<file path="src/rtl/reg_trace.sv">
// rtl/reg_trace.sv - register change tracer: timestamped snapshots into a FWFT circular buffer
module reg_trace #(
    parameter int DW    = 8,
    parameter int NREG  = 3,
    parameter int DEPTH = 16,
    parameter int TSW   = 16
) (
    input  logic                         clk,
    input  logic                         rst,
    input  logic [NREG*DW-1:0]           regs,
    input  logic                         en,
    input  logic                         mode,
    input  logic                         clr,
    output logic                         out_valid,
    input  logic                         out_ready,
    output logic [TSW-1:0]               out_ts,
    output logic [NREG*DW-1:0]           out_regs,
    output logic [$clog2(DEPTH+1)-1:0]   level,
    output logic                         overflow,
    output logic [7:0]                   drop_cnt
);
    localparam int RW = NREG * DW;
    localparam int LW = $clog2(DEPTH + 1);
    localparam int PW = $clog2(DEPTH);
    localparam logic [LW-1:0] FULL_LVL = LW'(DEPTH);

    logic [TSW-1:0] ts_q, ts_d;
    logic [RW-1:0]  last_cap_q, last_cap_d;
    logic           first_pending_q, first_pending_d;
    logic [PW-1:0]  wr_ptr_q, wr_ptr_d, rd_ptr_q, rd_ptr_d;
    logic [LW-1:0]  level_q, level_d;
    logic           overflow_q, overflow_d;
    logic [7:0]     drop_cnt_q, drop_cnt_d;
    logic [TSW-1:0] ts_mem_q [DEPTH];
    logic [RW-1:0]  regs_mem_q [DEPTH];

    logic capture, pop, full, push, drop, wr_en;

    always_comb begin
        ts_d            = ts_q + TSW'(1);
        last_cap_d      = last_cap_q;
        first_pending_d = first_pending_q;
        wr_ptr_d        = wr_ptr_q;
        rd_ptr_d        = rd_ptr_q;
        level_d         = level_q;
        overflow_d      = overflow_q;
        drop_cnt_d      = drop_cnt_q;
        wr_en           = 1'b0;

        capture = en && (!mode || first_pending_q || (regs != last_cap_q));
        pop     = (level_q != '0) && out_ready;
        full    = (level_q == FULL_LVL);
        // A pop in the same cycle frees the slot, so a full buffer still accepts the push.
        push    = capture && (!full || pop);
        drop    = capture && full && !pop;

        if (clr) begin
            wr_ptr_d        = '0;
            rd_ptr_d        = '0;
            level_d         = '0;
            overflow_d      = 1'b0;
            drop_cnt_d      = '0;
            first_pending_d = 1'b1;
        end else begin
            wr_en = push;
            if (push) wr_ptr_d = wr_ptr_q + PW'(1);
            if (pop)  rd_ptr_d = rd_ptr_q + PW'(1);
            level_d = level_q + LW'(push) - LW'(pop);
            if (capture) begin
                last_cap_d      = regs;
                first_pending_d = 1'b0;
            end
            if (drop) begin
                overflow_d = 1'b1;
                if (drop_cnt_q != 8'hFF) drop_cnt_d = drop_cnt_q + 8'd1;
            end
        end
    end

    always_ff @(posedge clk) begin
        if (rst) begin
            ts_q            <= '0;
            last_cap_q      <= '0;
            first_pending_q <= 1'b1;
            wr_ptr_q        <= '0;
            rd_ptr_q        <= '0;
            level_q         <= '0;
            overflow_q      <= 1'b0;
            drop_cnt_q      <= '0;
            for (int i = 0; i < DEPTH; i++) begin
                ts_mem_q[i]   <= '0;
                regs_mem_q[i] <= '0;
            end
        end else begin
            ts_q            <= ts_d;
            last_cap_q      <= last_cap_d;
            first_pending_q <= first_pending_d;
            wr_ptr_q        <= wr_ptr_d;
            rd_ptr_q        <= rd_ptr_d;
            level_q         <= level_d;
            overflow_q      <= overflow_d;
            drop_cnt_q      <= drop_cnt_d;
            if (wr_en) begin
                ts_mem_q[wr_ptr_q]   <= ts_q;
                regs_mem_q[wr_ptr_q] <= regs;
            end
        end
    end

    assign out_valid = (level_q != '0);
    assign out_ts    = ts_mem_q[rd_ptr_q];
    assign out_regs  = regs_mem_q[rd_ptr_q];
    assign level     = level_q;
    assign overflow  = overflow_q;
    assign drop_cnt  = drop_cnt_q;

endmodule

</file>
<file path="config.mk">
export PLATFORM = asap7
export DESIGN_NAME = reg_trace
export DESIGN_NICKNAME = d
export VERILOG_FILES = /design/src/rtl/reg_trace.sv
export SDC_FILE = /design/constraint.sdc
export NUM_CORES = 1
export LEC_CHECK = 0
export BUFFER_PORTS_ARGS = -buffer_cell BUFx2_ASAP7_75t_R
export CAP_MARGIN = 20
export CORE_MARGIN = 3
export CORE_UTILIZATION = 29
export CORNER = BC
export DETAILED_ROUTE_END_ITERATION = 10
export GPL_TIMING_DRIVEN = 0
export PLACE_DENSITY = 0.51
export SLEW_MARGIN = 20
export SYNTH_ARGS = -nofsm -noshare
export SYNTH_HDL_FRONTEND = slang
export SYNTH_SLANG_ARGS = --single-unit
export TNS_END_PERCENT = 100
</file>
<file path="constraint.sdc">
# times in ps, capacitances in fF
create_clock -name clk -period 390 [get_ports clk]
set_input_delay 19.5 -clock clk [delete_from_list [all_inputs] [get_ports clk]]
set_output_delay 19.5 -clock clk [all_outputs]
set_load 2 [all_outputs]
</file>
# Word level (Yosys, flattened, before mapping)
# Memory sizes are Yosys's and may differ from the RTL's. A register that Yosys moved wholly into a read port is not among the register bits.
# Index checks and enable logic that the tools add are counted.
[word_totals]
ram_bits = 640
input_bits = 30
out_inout_bits = 55
n_memories = 2
elab_cells = 53
regBits = 63
[mem_list]
columns = ["name", "words", "width", "rd", "rd_ports_with_merged_regs", "wr", "line_no", "text"]
rows = [
  ["regs_mem_q", 16, 24, 1, 1, 16, "35", "logic [RW-1:0] regs_mem_q [DEPTH];"],
  ["ts_mem_q", 16, 16, 1, 1, 16, "34", "logic [TSW-1:0] ts_mem_q [DEPTH];"],
]
[op_classes]
n_eq_ne = 3
n_addsub = 6
bitwise = 1
reduce_logical = 17
muxes = 16
[op_table]
columns = ["cell", "n"]
rows = [
  ["$mux W24", 1],
  ["$mux W4", 6],
  ["$ne A24 B24 Y1", 1],
  ["$reduce_or A24 Y1", 1],
  ["$add A16 B1 Y16 const B", 1],
  ["$mux W16", 1],
  ["$reduce_or A16 Y1", 1],
  ["$add A4 B1 Y4 const B", 2],
  ["$add A8 B1 Y8 const B", 1],
  ["$mux W1", 8],
  ["$ne A8 B8 Y1 const B", 1],
  ["$add A5 B1 Y5", 1],
  ["$eq A5 B5 Y1 const B", 1],
  ["$logic_and A1 B1 Y1", 5],
  ["$reduce_bool A5 Y1", 1],
  ["$sub A5 B1 Y5", 1],
  ["$reduce_and A2 Y1", 2],
  ["$logic_not A1 Y1", 3],
  ["$logic_or A1 B1 Y1", 3],
  ["$reduce_or A2 Y1", 1],
  ["$not A1 Y1", 1],
]

# Longest topological paths before layout
# Gate-level depths: netlist (run 1).
[logic_depth]
depth_word = 11
depth_mapped = 15
depth_no_buf = 12

# Worst setup path before layout (run 1)
# No wires, ideal clock.
[synth_timing]
kind = "reg2reg"
from = "register last_cap_q[11]"
to = "register level_q[4] (netlist: level[4])"
slack_ps = 54.8
t_required_ps = 375.0
n_path_buf = 2
t_arrival_ps = 320.2
path_stages_with_launch = 15
path_cell_list = "DFFHQNx1 > XNOR2x1 > OR5x1 > OR4x1 > OA31x2 > BUFx6f > BUFx3 > AND3x1 > NOR2x1 > NOR2x1 > FAx1 > NOR2x1 > AO32x1 > XNOR2x2 > AND2x2"
[synth_via]
elab_chain_len = 6
[synth_rtl]
columns = ["element", "line_no", "text"]
rows = [
  ["start: declaration", "28", "logic [RW-1:0] last_cap_q, last_cap_d;"],
  ["start signal: assignment", "96", "last_cap_q <= last_cap_d;"],
  ["$ne A24 B24 Y1", "50", "capture = en && (!mode || first_pending_q || (regs != last_cap_q));"],
  ["$logic_or A1 B1 Y1", "50", ""],
  ["$logic_and A1 B1 Y1", "50", ""],
  ["$logic_and A1 B1 Y1", "54", "push = capture && (!full || pop);"],
  ["$add A5 B1 Y5", "68", "level_d = level_q + LW'(push) - LW'(pop);"],
  ["$sub A5 B1 Y5", "68", ""],
  ["end signal: assignment", "100", "level_q <= level_d;"],
  ["end: declaration", "31", "logic [LW-1:0] level_q, level_d;"],
]
# No other way between the ends.
# A chain may end at the register's enable or synchronous reset.

==> metrics.md, run 1 <==
| Metric | Value |
|---|---|
| Status | complete, no violations |
| Largest net degree at the start of global routing | 26 |
| Buffers on Ports | 60 |
| Max-cap viol count | 0 |
| Cell mode on critical path | BUFx2 |
| Mapped Area | between 500 and 600 µm² |
| Power per cell area | slightly above 10000 nW/µm² |
| DRC | 0 |
| Top FF cell, synth | DFFHQNx1 |
| Maximum VDD drop | between 0.004 and 0.005 V |
| Hold Vio Cnt, Final | 0 |
| XOR/XNOR share of the synthesized area | less than 1% |
| Vias in the first global route | about 33k |
| Pint | about 0.0042 W |
| RSZ-0062 raised after global routing | no |
| Crit-path cells | BUFx2, BUFx2, BUFx2, NAND2x1, OA211x2, OA21x2, AO21x1, AO21x1, BUFx2 |
| Part of the power in registers | 48.9% |
| Avg Cell Area, Syn | about 0.13 µm² |
| Commonest non-fill, non-tap cells in the layout | 707 x DFFHQNx1, 521 x BUFx2, 487 x AO21x1, 335 x OR3x1, 333 x INVx1 |
| Reg2Reg Depth | 14 |
| Min-delay worst type | in2reg |
| Worst path arrival time | ~360 ps |
| Required time of the critical path | 371 ps |
| Setup crit end kind | output pin |
| Sequential share of the synthesized area | between 30% and 40% |
| Syn-to-layout area delta | 8.26% |
| Total power | between 0.005 and 0.006 W |
| Switching share of power | ~25% |
| Final setup TNS | 0 ps |
| Dpl ws | ~29 ps |
| Final setup violating endpoints | 0 |
| Slew headroom | a little over 70% |
| Clock Skews | approximately 10 ps |
| Vias | 37.9k |
| First-pass GRT wire length | about 23000 µm |
| Slew @ Worst Pin | between 80 and 90 ps |
| FFs w/ async S/R, synth | 0% |
| Yosys reg bits | between 700 and 800 |
| Core ar. | ~1800 µm² |
| Worst-Skew Late Latency | between 70 and 80 ps |
| GRT Overall Usage | around 8.1% |
| Largest family of logic cells by synthesized area | compound AO/OA/AOI/OAI gates |
| Slew Viols, Final | 0 |
| Setup ws final | about 13 ps |
| Drt first pass iters | 4 |
| DIE AREA | between 2000 and 2500 µm² |
| # IOs | 85 |
| Post-route ant nets | 0 |
| CTS tree | done |
| R2R Path End | level[4] |
| Row cnt | roughly 160 |
| Vias per std cell | approximately 8.3 |
| Dpl hpwl | between 10000 and 15000 µm |
| Mapped Nets | about 4k |
| Routability Congestion | roughly 0.63 |
| Fraction of layout cells with a size suffix above 1 | between 20% and 30% |
| GR Overflow Total | 0 |
| 1st-iter DRT viols | approximately 870 |
| Max Clk Rate | around 2.7 GHz |
| Netlist cell types | 37 |
| Startpoint types | flip-flop |
| CP peak stage delay | approximately 38 ps |
| Syn. warnings | 1 |
| Period utilisation layout | a little under 100% |
| Antenna cells | 0 |
| Clock Power Share | about two fifths |
| Die Y | 48.2 µm |
| Clock sinks | about 710 |
| CTS Buf Count | 39 |
| Switching pwr | 0.00143 W |
| CP Class | reg2out |
| Clock Tree Buf Depth | 3 |
| Leakage | 377 nW |
| Post-DR wirelength/cell | between 3 and 4 µm |
| Post-synthesis compound-gate area fraction | 25.9% |
| Post-layout minimum cycle time | approximately 380 ps |
| Simple-Gate Fraction of Synth Area | 23.8% |
| Gate power share | a little under a tenth |
| R2r setup slk | 30 ps |
| Multi-input logic area | ~260 µm² |
| Worst Hold Launch | regs[23] |
| Reg clk slew, reported paths | 16 ps |
| Most common cell after layout, fill and taps aside | DFFHQNx1 |
| Worst r2r src | last_cap_q[11] |
| Register area | a little over 200 µm² |
| WHS Endpoint | regs_mem_q[0][23] |
| Gates resized, CTS repair | 0 |
| Hold Path Depth | 4 |
| Post-Synthesis Cells | between 3k and 4k |
| Root Driver | BUFx8 |
| Adder-Cell Fraction of Synth Area | 0.0396% |
| Detailed Route WL | 16300 µm |
| Fill count | slightly above 8k |
| Net total in the final layout | between 4k and 5k |
| Critical Path Fanout Max | 10 |
| Critical path's slowest cell | DFFHQNx1 |
| Initial Util | 29.3% |
| H-tree depth | 2 |
| Die width | 48.2 µm |
[sequential cells by signal, summed over array words and instances (netlist names), named ones only]
name / cells
drop_cnt: 8
wr_ptr_q: 4
rd_ptr_q: 4
level: 5
last_cap_q: 24
first_pending_q: 1
ts_q: 16
ts_mem_q: 256
overflow: 1
regs_mem_q: 384
[critical path: cells and delay by family (launching register included)]
family          cells  cell delay (ps)
buf+inv             4              113
flops               1               38
compound gates      4               91
simple gates        1                9
[cell families (layout without fill, tap and decap cells)]
logic type / Yosys count / after routing
buffers and inverters: 769 / 1009
DFF: 707 / 707
adders and majority gates: 1 / 1
xor gates and xnor gates: 30 / 30
and+or+nand+nor: 1160 / 1160
AOI/OAI and AO/OA: 1283 / 1283
[cell usage after synthesis (9+ instances only)]
cell      count  area [µm²]
BUFx2       351        25.6
OR4x1        10        1.02
BUFx3        59        5.16
XNOR2x2      19        3.05
NOR2x1       38        3.32
OA21x2      155        15.8
AND2x2       25        2.19
OR2x2        27        2.36
AO21x1      487        42.6
OR3x1       335        29.3
DFFHQNx1    707         206
NOR3x1      267        42.8
OA211x2     306        35.7
BUFx6f       11        1.60
INVx1       333        14.6
AND3x1      102        8.92
BUFx4f       11        1.28
AOI21x1      18        2.10
OAI21x1     309        36.0
AND4x1        9       0.919
NAND2x1     324        28.3
[per-stage QoR]
stage | hold WS [ps] | std cells | area (µm²) | utilization, %
4_1_cts | 0.672 | 4578 | 559 | 31.7
2_1_floorplan | 15.8 | 3950 | 516 | -
6_report | 7.09 | 4578 | 559 | 31.7
3_5_place_dp | 33.1 | 4398 | 532 | 30.2
5_1_grt | 2.77 | 4578 | 559 | 31.7
3_3_place_gp | 33.0 | 4398 | 532 | 30.2
[routing by layer]
metal | up-vias | routed length, µm | GRT usage (%)
M1 | 13900 | - | -
M2 | 21900 | 6840 | 19.4
M3 | 1924 | 7940 | 16.8
M4 | 171 | 1310 | 1.82
M5 | 4 | 255 | 0.941
M6 | 2 | 0 | 0
M7 | - | 0 | 0
[repair_timing]
action,in CTS,in global routing
hold buffers,108,0
hold endpoints to repair,398,0
setup buffers,0,0
[power by group through the flow]
stage	Combinational (W)	Clock, W	Sequential (W)
after floorplan	0.000382	0	0.00286
after global placement	0.000514	0	0.00287
after detailed placement	0.000513	0	0.00287
after CTS	0.000540	0.00237	0.00277
after global routing	0.000561	0.00244	0.00277
final	0.000542	0.00236	0.00277
[worst max-delay path by stage]
| stage | from | end | depth (start not counted) |
|---|---|---|---|
| 2_1_floorplan | last_cap_q[11] | level[4] | 14 |
| 3_3_place_gp | regs[19] | level[4] | 15 |
| 3_5_place_dp | regs[19] | level[4] | 15 |
| 4_1_cts | flip-flop | out_regs[20] | 8 |
| 5_1_grt | flip-flop | out_regs[23] | 9 |
| 6_report | flip-flop | out_regs[4] | 9 |
[area by class of cell]
type / instances / share of cell area [%]
Timing Repair Buffer: 168 / 2.19
Buffer: 436 / 6.09
Inverter: 333 / 2.61
Sequential cell: 707 / 36.9
Multi-Input combinational cell: 2474 / 46.8
Clock inverter: 14 / 0.368
Clock buffer: 58 / 3.05
Tap cell: 388 / 2.02
(Power assumes the default switching activity.)
==> inputs of run 2 (changes only) <==
--- a/config.mk
+++ b/config.mk
@@ -10,6 +10,7 @@
 export CORE_MARGIN = 3
 export CORE_UTILIZATION = 29
 export CORNER = BC
+export CTS_BUF_LIST = BUFx8_ASAP7_75t_R BUFx16f_ASAP7_75t_R
 export DETAILED_ROUTE_END_ITERATION = 10
 export GPL_TIMING_DRIVEN = 0
 export PLACE_DENSITY = 0.51
==> run 2 against run 1 <==
  * Critical path depth decreased by 1
  * Core utilization is 0.070 points lower
  * Worst hold slack better by 0.32 ps
  * Largest cell class unchanged
==> metrics.md, run 2 (synthesis results as in run 1) <==
| Metric | Value |
|---|---|
| R2R Path End | level[4] (unchanged) |
| Dpl hpwl | 12500 µm (unchanged) |
| Initial Util | 29.3% (unchanged) |
| Die width | 48.2 µm (unchanged) |
| # IOs | 85 (unchanged) |
| Reg clk slew, reported paths | 16 ps (about the same) |
| Post-Layout Cell Count | 4578 (unchanged) |
| CTS Buf Count | 39 (unchanged) |
| Max Clk Rate | 2.64 GHz (was 2.65 GHz) |
| Final Core Density | 31.6% (was 31.7%) |
| Die Y | 48.2 µm (unchanged) |
| H-tree depth | 2 (unchanged) |
| Worst r2r src | last_cap_q[11] (unchanged) |
| Dpl ws | 28.8 ps (unchanged) |
| Required time of the critical path | 371 ps (about the same) |
| Slew @ Worst Pin | 88.4 ps (was 89.5 ps) |
| Post-route ant nets | 0 (unchanged) |
| Drt first pass iters | 4 (unchanged) |
| Setup ws final | 11.2 ps (was 12.8 ps) |
| Final instance area | 558 µm² (was 559 µm²) |
| Clock sinks | 707 (unchanged) |
| DIE AREA | 2320 µm² (unchanged) |
| Net total in the final layout | 4190 (unchanged) |
| Final setup violating endpoints | 0 (unchanged) |
| Biggest register | regs_mem_q (unchanged) |
| Clock Tree Buf Depth | 3 (unchanged) |
| Setup bufs post-CTS | 0 (unchanged) |
| Min-delay worst type | in2reg (unchanged) |
| Delay-heaviest family, CP | buffers and inverters (unchanged) |
| Startpoint types | flip-flop (unchanged) |
| GRT Overall Usage | 8.07% (about the same) |
| Power per cell area | 9950 nW/µm² (was 10100 nW/µm²) |
| Most common cell after layout, fill and taps aside | DFFHQNx1 (unchanged) |
| Post-layout minimum cycle time | 379 ps (was 377 ps) |
| Crit-path cells | INVx1, BUFx2, BUFx2, OA211x2, OA21x2, AO21x1, AO21x1, BUFx2 (was BUFx2, BUFx2, BUFx2, NAND2x1, OA211x2, OA21x2, AO21x1, AO21x1, BUFx2) |
| Status | complete, no violations (unchanged) |
| Routability Congestion | 0.631 (unchanged) |
| Detailed Route WL | 16300 µm (about the same) |
| DRC | 0 (unchanged) |
| Maximum VDD drop | 0.00398 V (was 0.00442 V) |
| Fraction of layout cells with a size suffix above 1 | 29.3% (was 29.4%) |
| First-pass GRT wire length | 22500 µm (about the same) |
| Reg2Reg Depth | 14 (unchanged) |
| CP Class | reg2out (unchanged) |
| Clock Skews | 10.6 ps (was 9.90 ps) |
| Leakage | 376 nW (was 377 nW) |
| Post-DP Area | 532 µm² (unchanged) |
| CP peak stage delay | 49 ps (was 38 ps) |
| Inst Count DP | 4398 (unchanged) |
| Worst-Skew Late Latency | 81 ps (was 80 ps) |
| Slew Viols, Final | 0 (unchanged) |
| Setup crit end kind | output pin (unchanged) |
| Antenna cells | 0 (unchanged) |
| Largest net degree at the start of global routing | 26 (unchanged) |
| Critical path's slowest cell | DFFHQNx1 (unchanged) |
| GR Overflow Total | 0 (unchanged) |
| End of the critical path | out_regs[0] (was out_regs[4]) |
| Max reg flops | 384 (unchanged) |
| R2r setup slk | 32 ps (was 30 ps) |
| Syn-to-layout area delta | 8.03% (was 8.26%) |
| Vias | 38.1k (was 37.9k) |
| Worst path arrival time | 359 ps (was 358 ps) |
| Top Registers | regs_mem_q x384, ts_mem_q x256, last_cap_q x24 (unchanged) |
| Vias in the first global route | 32.6k (about the same) |
| 1st-iter DRT viols | 857 (was 873) |
| Buffers on Ports | 60 (unchanged) |
| Max-cap viol count | 0 (unchanged) |
| Hold Vio Cnt, Final | 0 (unchanged) |
| Slew headroom | 72.4% (was 72.0%) |
| Core ar. | 1760 µm² (unchanged) |
| RSZ-0062 raised after global routing | no (unchanged) |
| Commonest non-fill, non-tap cells in the layout | 707 x DFFHQNx1, 519 x BUFx2, 487 x AO21x1, 335 x INVx1, 335 x OR3x1 (was 707 x DFFHQNx1, 521 x BUFx2, 487 x AO21x1, 335 x OR3x1, 333 x INVx1) |
| Final setup TNS | 0 ps (unchanged) |
| Period utilisation layout | 97.1% (was 96.7%) |
| WP depth | 8 (was 9) |
| Root Driver | BUFx8 (unchanged) |
| CP bufs+invs | 4 (unchanged) |
| Vias per std cell | 8.33 (was 8.28) |
| Row cnt | 155 (unchanged) |
| Cell mode on critical path | BUFx2 (unchanged) |
| Critical Path Fanout Max | 10 (unchanged) |
| Fill count | 8131 (was 8124) |
| CTS tree | done (unchanged) |
| Post-DR wirelength/cell | 3.57 µm (about the same) |
[run 2: changes by cell type in the layout (fill, tap and decap cells not counted)]
cell and delta:
BUFx12 -3, INVx1 +2, BUFx8 +5, BUFx16f +8, BUFx2 -2, INVx2 +3
BUFx24 -8, BUFx4f -5
[run 2: worst min-delay path by stage]
stage                     startpoint           endpoint  cells after the start  slack, ps
after CTS                        clr           level[1]                      6        0.7
after global routing        regs[17]  regs_mem_q[0][17]                      5          3
final                       regs[23]  regs_mem_q[0][23]                      4          7
after floorplan                   en    first_pending_q                      1         16
after global placement            en    first_pending_q                      2         33
after detailed placement          en    first_pending_q                      2         33
[run 2: routing by layer]
metal / wire, µm / vias to the layer above / global-route usage (%)
M3: 7930 / 1943 / 16.7
M5: 262 / 4 / 0.992
M2: 6830 / 22100 / 19.4
M4: 1310 / 171 / 1.82
M1: - / 13900 / -
M6: 3 / 0 / 0
M7: 0 / - / 0
[run 2: final cells by class]
cell class                      instances  area (µm²)  area share, %
Buffer                                436        34.0           6.11
Sequential cell                       707         206           37.0
Multi-Input combinational cell       2474         261           46.9
Clock buffer                           53        15.5           2.79
Clock inverter                         19        2.32          0.416
Timing Repair Buffer                  168        12.2           2.20
Inverter                              333        14.6           2.61
Tap cell                              388        11.3           2.03
[run 2: timing repair]
| action | CTS | global route |
|---|---|---|
| gates resized for setup | 0 | 0 |
| hold endpoints to repair | 398 | 0 |
| hold buffers | 108 | 0 |
[run 2: worst register-to-register path: cells and delay by family, from the launching register on]
kind / cells / stage delay [ps]
adder cells (fa/ha/maj): 1 / 31
AO/OA/AOI/OAI: 2 / 54
buffers and inverters: 2 / 49
AND/OR/NAND/NOR: 7 / 132
XOR/XNOR: 2 / 40
flip-flops: 1 / 44
[run 2: metrics by stage]
step,total power [W],hold WS (ps)
CTS,0.00556,0.717
global placement,0.00338,33.0
finish,0.00555,7.42
detailed placement,0.00338,33.1
floorplan,0.00325,15.8
global route,0.00565,2.77
[run 2: power by group]
part	leakage, nW	switching [W]	internal, W
sequential	117	0.0000177	0.00275
combinational	243	0.000333	0.000209
clock	16.8	0.00108	0.00116
total	376	0.00143	0.00412
==> inputs of run 3 (changes only) <==
--- a/config.mk
+++ b/config.mk
@@ -8,12 +8,12 @@
 export BUFFER_PORTS_ARGS = -buffer_cell BUFx2_ASAP7_75t_R
 export CAP_MARGIN = 20
 export CORE_MARGIN = 3
-export CORE_UTILIZATION = 29
+export CORE_UTILIZATION = 60
 export CORNER = BC
 export CTS_BUF_LIST = BUFx8_ASAP7_75t_R BUFx16f_ASAP7_75t_R
 export DETAILED_ROUTE_END_ITERATION = 10
 export GPL_TIMING_DRIVEN = 0
-export PLACE_DENSITY = 0.51
+export PLACE_DENSITY = 0.85
 export SLEW_MARGIN = 20
 export SYNTH_ARGS = -nofsm -noshare
 export SYNTH_HDL_FRONTEND = slang
==> run 3 against run 2 <==
  * Cell count fell by 2.9%
  * Register-to-register slack got worse by 17 ps
  * Core utilization rose by 34 points
  * Clock skew fell by 0.54 ps
  * Highest routed layer is now M7
  * Flip-flop and latch count did not move
  * Via count fell by 0.18%
  * Sequential power barely moved
  * Maximum frequency rose by 0.87%
  * Critical path type is now reg2reg
==> metrics.md, run 3 (synthesis results as in run 1) <==
| Metric | Value |
|---|---|
| Clock Skews | 10.0 ps (was 10.6 ps) |
| Slew Viols, Final | 0 (unchanged) |
| Clock Tree Buf Depth | 3 (unchanged) |
| Commonest non-fill, non-tap cells in the layout | 707 x DFFHQNx1, 509 x BUFx2, 487 x AO21x1, 338 x INVx1, 335 x OR3x1 (was 707 x DFFHQNx1, 519 x BUFx2, 487 x AO21x1, 335 x INVx1, 335 x OR3x1) |
| Required time of the critical path | 454 ps (was 371 ps) |
| Final setup violating endpoints | 0 (unchanged) |
| Die Y | 35.3 µm (was 48.2 µm) |
| Most common cell after layout, fill and taps aside | DFFHQNx1 (unchanged) |
| Critical path's slowest cell | DFFHQNx1 (unchanged) |
| Vias per std cell | 8.56 (was 8.33) |
| Clock sinks | 707 (unchanged) |
| CP Class | reg2reg (was reg2out) |
| Max reg flops | 384 (unchanged) |
| Leakage | 373 nW (was 376 nW) |
| CTS tree | done (unchanged) |
| Setup bufs post-CTS | 0 (unchanged) |
| Drt first pass iters | 6 (was 4) |
| Post-DR wirelength/cell | 3.07 µm (was 3.57 µm) |
| WHS | 5.75 ps (was 7.42 ps) |
| Slew headroom | 75.8% (was 72.4%) |
| GRT Overall Usage | 12.6% (was 8.07%) |
| Grt M2 use | 28.6% (was 19.4%) |
| Setup crit end kind | flip-flop (was output pin) |
| Worst-Skew Late Latency | 77 ps (was 81 ps) |
| Largest net degree at the start of global routing | 29 (was 26) |
| Detailed Route WL | 13600 µm (was 16300 µm) |
| Power per cell area | 9670 nW/µm² (was 9950 nW/µm²) |
| Routability Congestion | 0.639 (was 0.631) |
| Vias | 38.1k (about the same) |
| Max-cap viol count | 0 (unchanged) |
| Reg clk slew, reported paths | 18 ps (was 16 ps) |
| Period utilisation layout | 96.3% (was 97.1%) |
| Slew @ Worst Pin | 77.6 ps (was 88.4 ps) |
| Root Driver | BUFx8 (unchanged) |
| Fraction of layout cells with a size suffix above 1 | 29.0% (was 29.3%) |
| Maximum VDD drop | 0.00467 V (was 0.00398 V) |
| Startpoint types | flip-flop (unchanged) |
| Cell mode on critical path | NOR2x1 (was BUFx2) |
| RSZ-0062 raised after global routing | no (unchanged) |
| Biggest register | regs_mem_q (unchanged) |
| Row cnt | 107 (was 155) |
| Post-DP Area | 528 µm² (was 532 µm²) |
| Crit-path cells | XNOR2x1, OR5x1, OR4x1, OA31x2, BUFx6f, BUFx3, AND3x1, NOR2x1, NOR2x1, FAx1, NOR2x1, AO32x1, XNOR2x2, AND2x2 (was INVx1, BUFx2, BUFx2, OA211x2, OA21x2, AO21x1, AO21x1, BUFx2) |
| Buffers on Ports | 60 (unchanged) |
| Antenna cells | 0 (unchanged) |
| Status | complete, no violations (unchanged) |
| Busiest grt layer | M2 (unchanged) |
| R2r setup slk | 14 ps (was 32 ps) |
| Hold Vio Cnt, Final | 0 (unchanged) |
| Post-layout minimum cycle time | 376 ps (was 379 ps) |
| DIE AREA | 1250 µm² (was 2320 µm²) |
| GR Overflow Total | 0 (unchanged) |
| Min-delay worst type | in2reg (unchanged) |
| Core ar. | 846 µm² (was 1760 µm²) |
| Initial Util | 61.0% (was 29.3%) |
| Critical Path Fanout Max | 10 (unchanged) |
| CP peak stage delay | 45 ps (was 49 ps) |
| Post-route ant nets | 0 (unchanged) |
| M3 usage | 25.7% (was 16.7%) |
| M4 Use GR | 5.06% (was 1.82%) |
| Syn-to-layout area delta | 6.87% (was 8.03%) |
| Final instance area | 552 µm² (was 558 µm²) |
| 1st-iter DRT viols | 891 (was 857) |
| Vias in the first global route | 33.3k (was 32.6k) |
| First-pass GRT wire length | 19700 µm (was 22500 µm) |
| Worst path arrival time | 440 ps (was 359 ps) |
| Die width | 35.3 µm (was 48.2 µm) |
| Delay-heaviest family, CP | simple AND/OR/NAND/NOR gates (was buffers and inverters) |
| Top Registers | regs_mem_q x384, ts_mem_q x256, last_cap_q x24 (unchanged) |
| Final setup TNS | 0 ps (unchanged) |
| DRC | 0 (unchanged) |
| Net total in the final layout | 4178 (was 4190) |
| CTS Buf Count | 37 (was 39) |
| Gates resized, CTS repair | 0 (unchanged) |
| H-tree depth | 2 (unchanged) |
| Max Clk Rate | 2.66 GHz (was 2.64 GHz) |
| Dpl hpwl | 10300 µm (was 12500 µm) |
| # IOs | 85 (unchanged) |
| CP bufs+invs | 2 (was 4) |
[run 3: cell types whose count changed in the layout (fill, tap and decap cells not counted), moves of 2 or more]
cell	delta
BUFx8	+5
INVx2	+2
INVx3	-7
INVx1	+3
BUFx16f	-8
BUFx2	-10
[run 3: area by class of cell]
class | instances | area [µm²]
Sequential cell | 707 | 206
Clock inverter | 18 | 2.27
Multi-Input combinational cell | 2474 | 261
Inverter | 333 | 14.6
Fill cell | 4093 | 294
Tap cell | 268 | 7.81
Buffer | 436 | 34.0
Timing Repair Buffer | 158 | 11.5
Clock buffer | 50 | 13.9
[run 3: routing by layer]
metal / vias up / routed length [µm]
M7: - / 15
M6: 8 / 29
M5: 20 / 328
M4: 279 / 2470
M3: 3283 / 6480
M2: 20600 / 4320
M1: 13900 / -
[run 3: repair_timing]
action                                  CTS  global route
endpoints found under the setup margin    0             0
hold buffers                             98             0
endpoints found under the hold margin   337             0
[run 3: stage by stage]
| step | util [%] | setup WS [ps] | power, W | cells |
|---|---|---|---|---|
| after floorplan | - | 54.8 | 0.00325 | 3950 |
| final | 65.2 | 14.5 | 0.00534 | 4444 |
| after CTS | 65.2 | 26.3 | 0.00531 | 4444 |
| after global placement | 62.5 | 29.0 | 0.00335 | 4278 |
| after global routing | 65.2 | 12.0 | 0.00540 | 4444 |
| after detailed placement | 62.5 | 28.7 | 0.00335 | 4278 |
[run 3: worst paths after layout]
| check | to | from | cells past startpoint |
|---|---|---|---|
| hold reg to reg | overflow | overflow | 1 |
| setup / recovery | level[4] | last_cap_q[8] | 14 |
| hold / removal | level[3] | out_ready | 7 |
| setup reg to reg | level[4] | last_cap_q[8] | 14 |
[run 3: where the power goes]
part           switching, W  internal (W)
Combinational      0.000316      0.000209
Clock               0.00102       0.00103
Sequential        0.0000179       0.00275
Total               0.00135       0.00399
[run 3: worst min-delay path, cell delays in order]
cell	delay, ps
BUFx2	10
BUFx2	13
BUFx2	13
NOR2x1	6
AO21x1	15
NAND2x1	9
OAI21x1	7
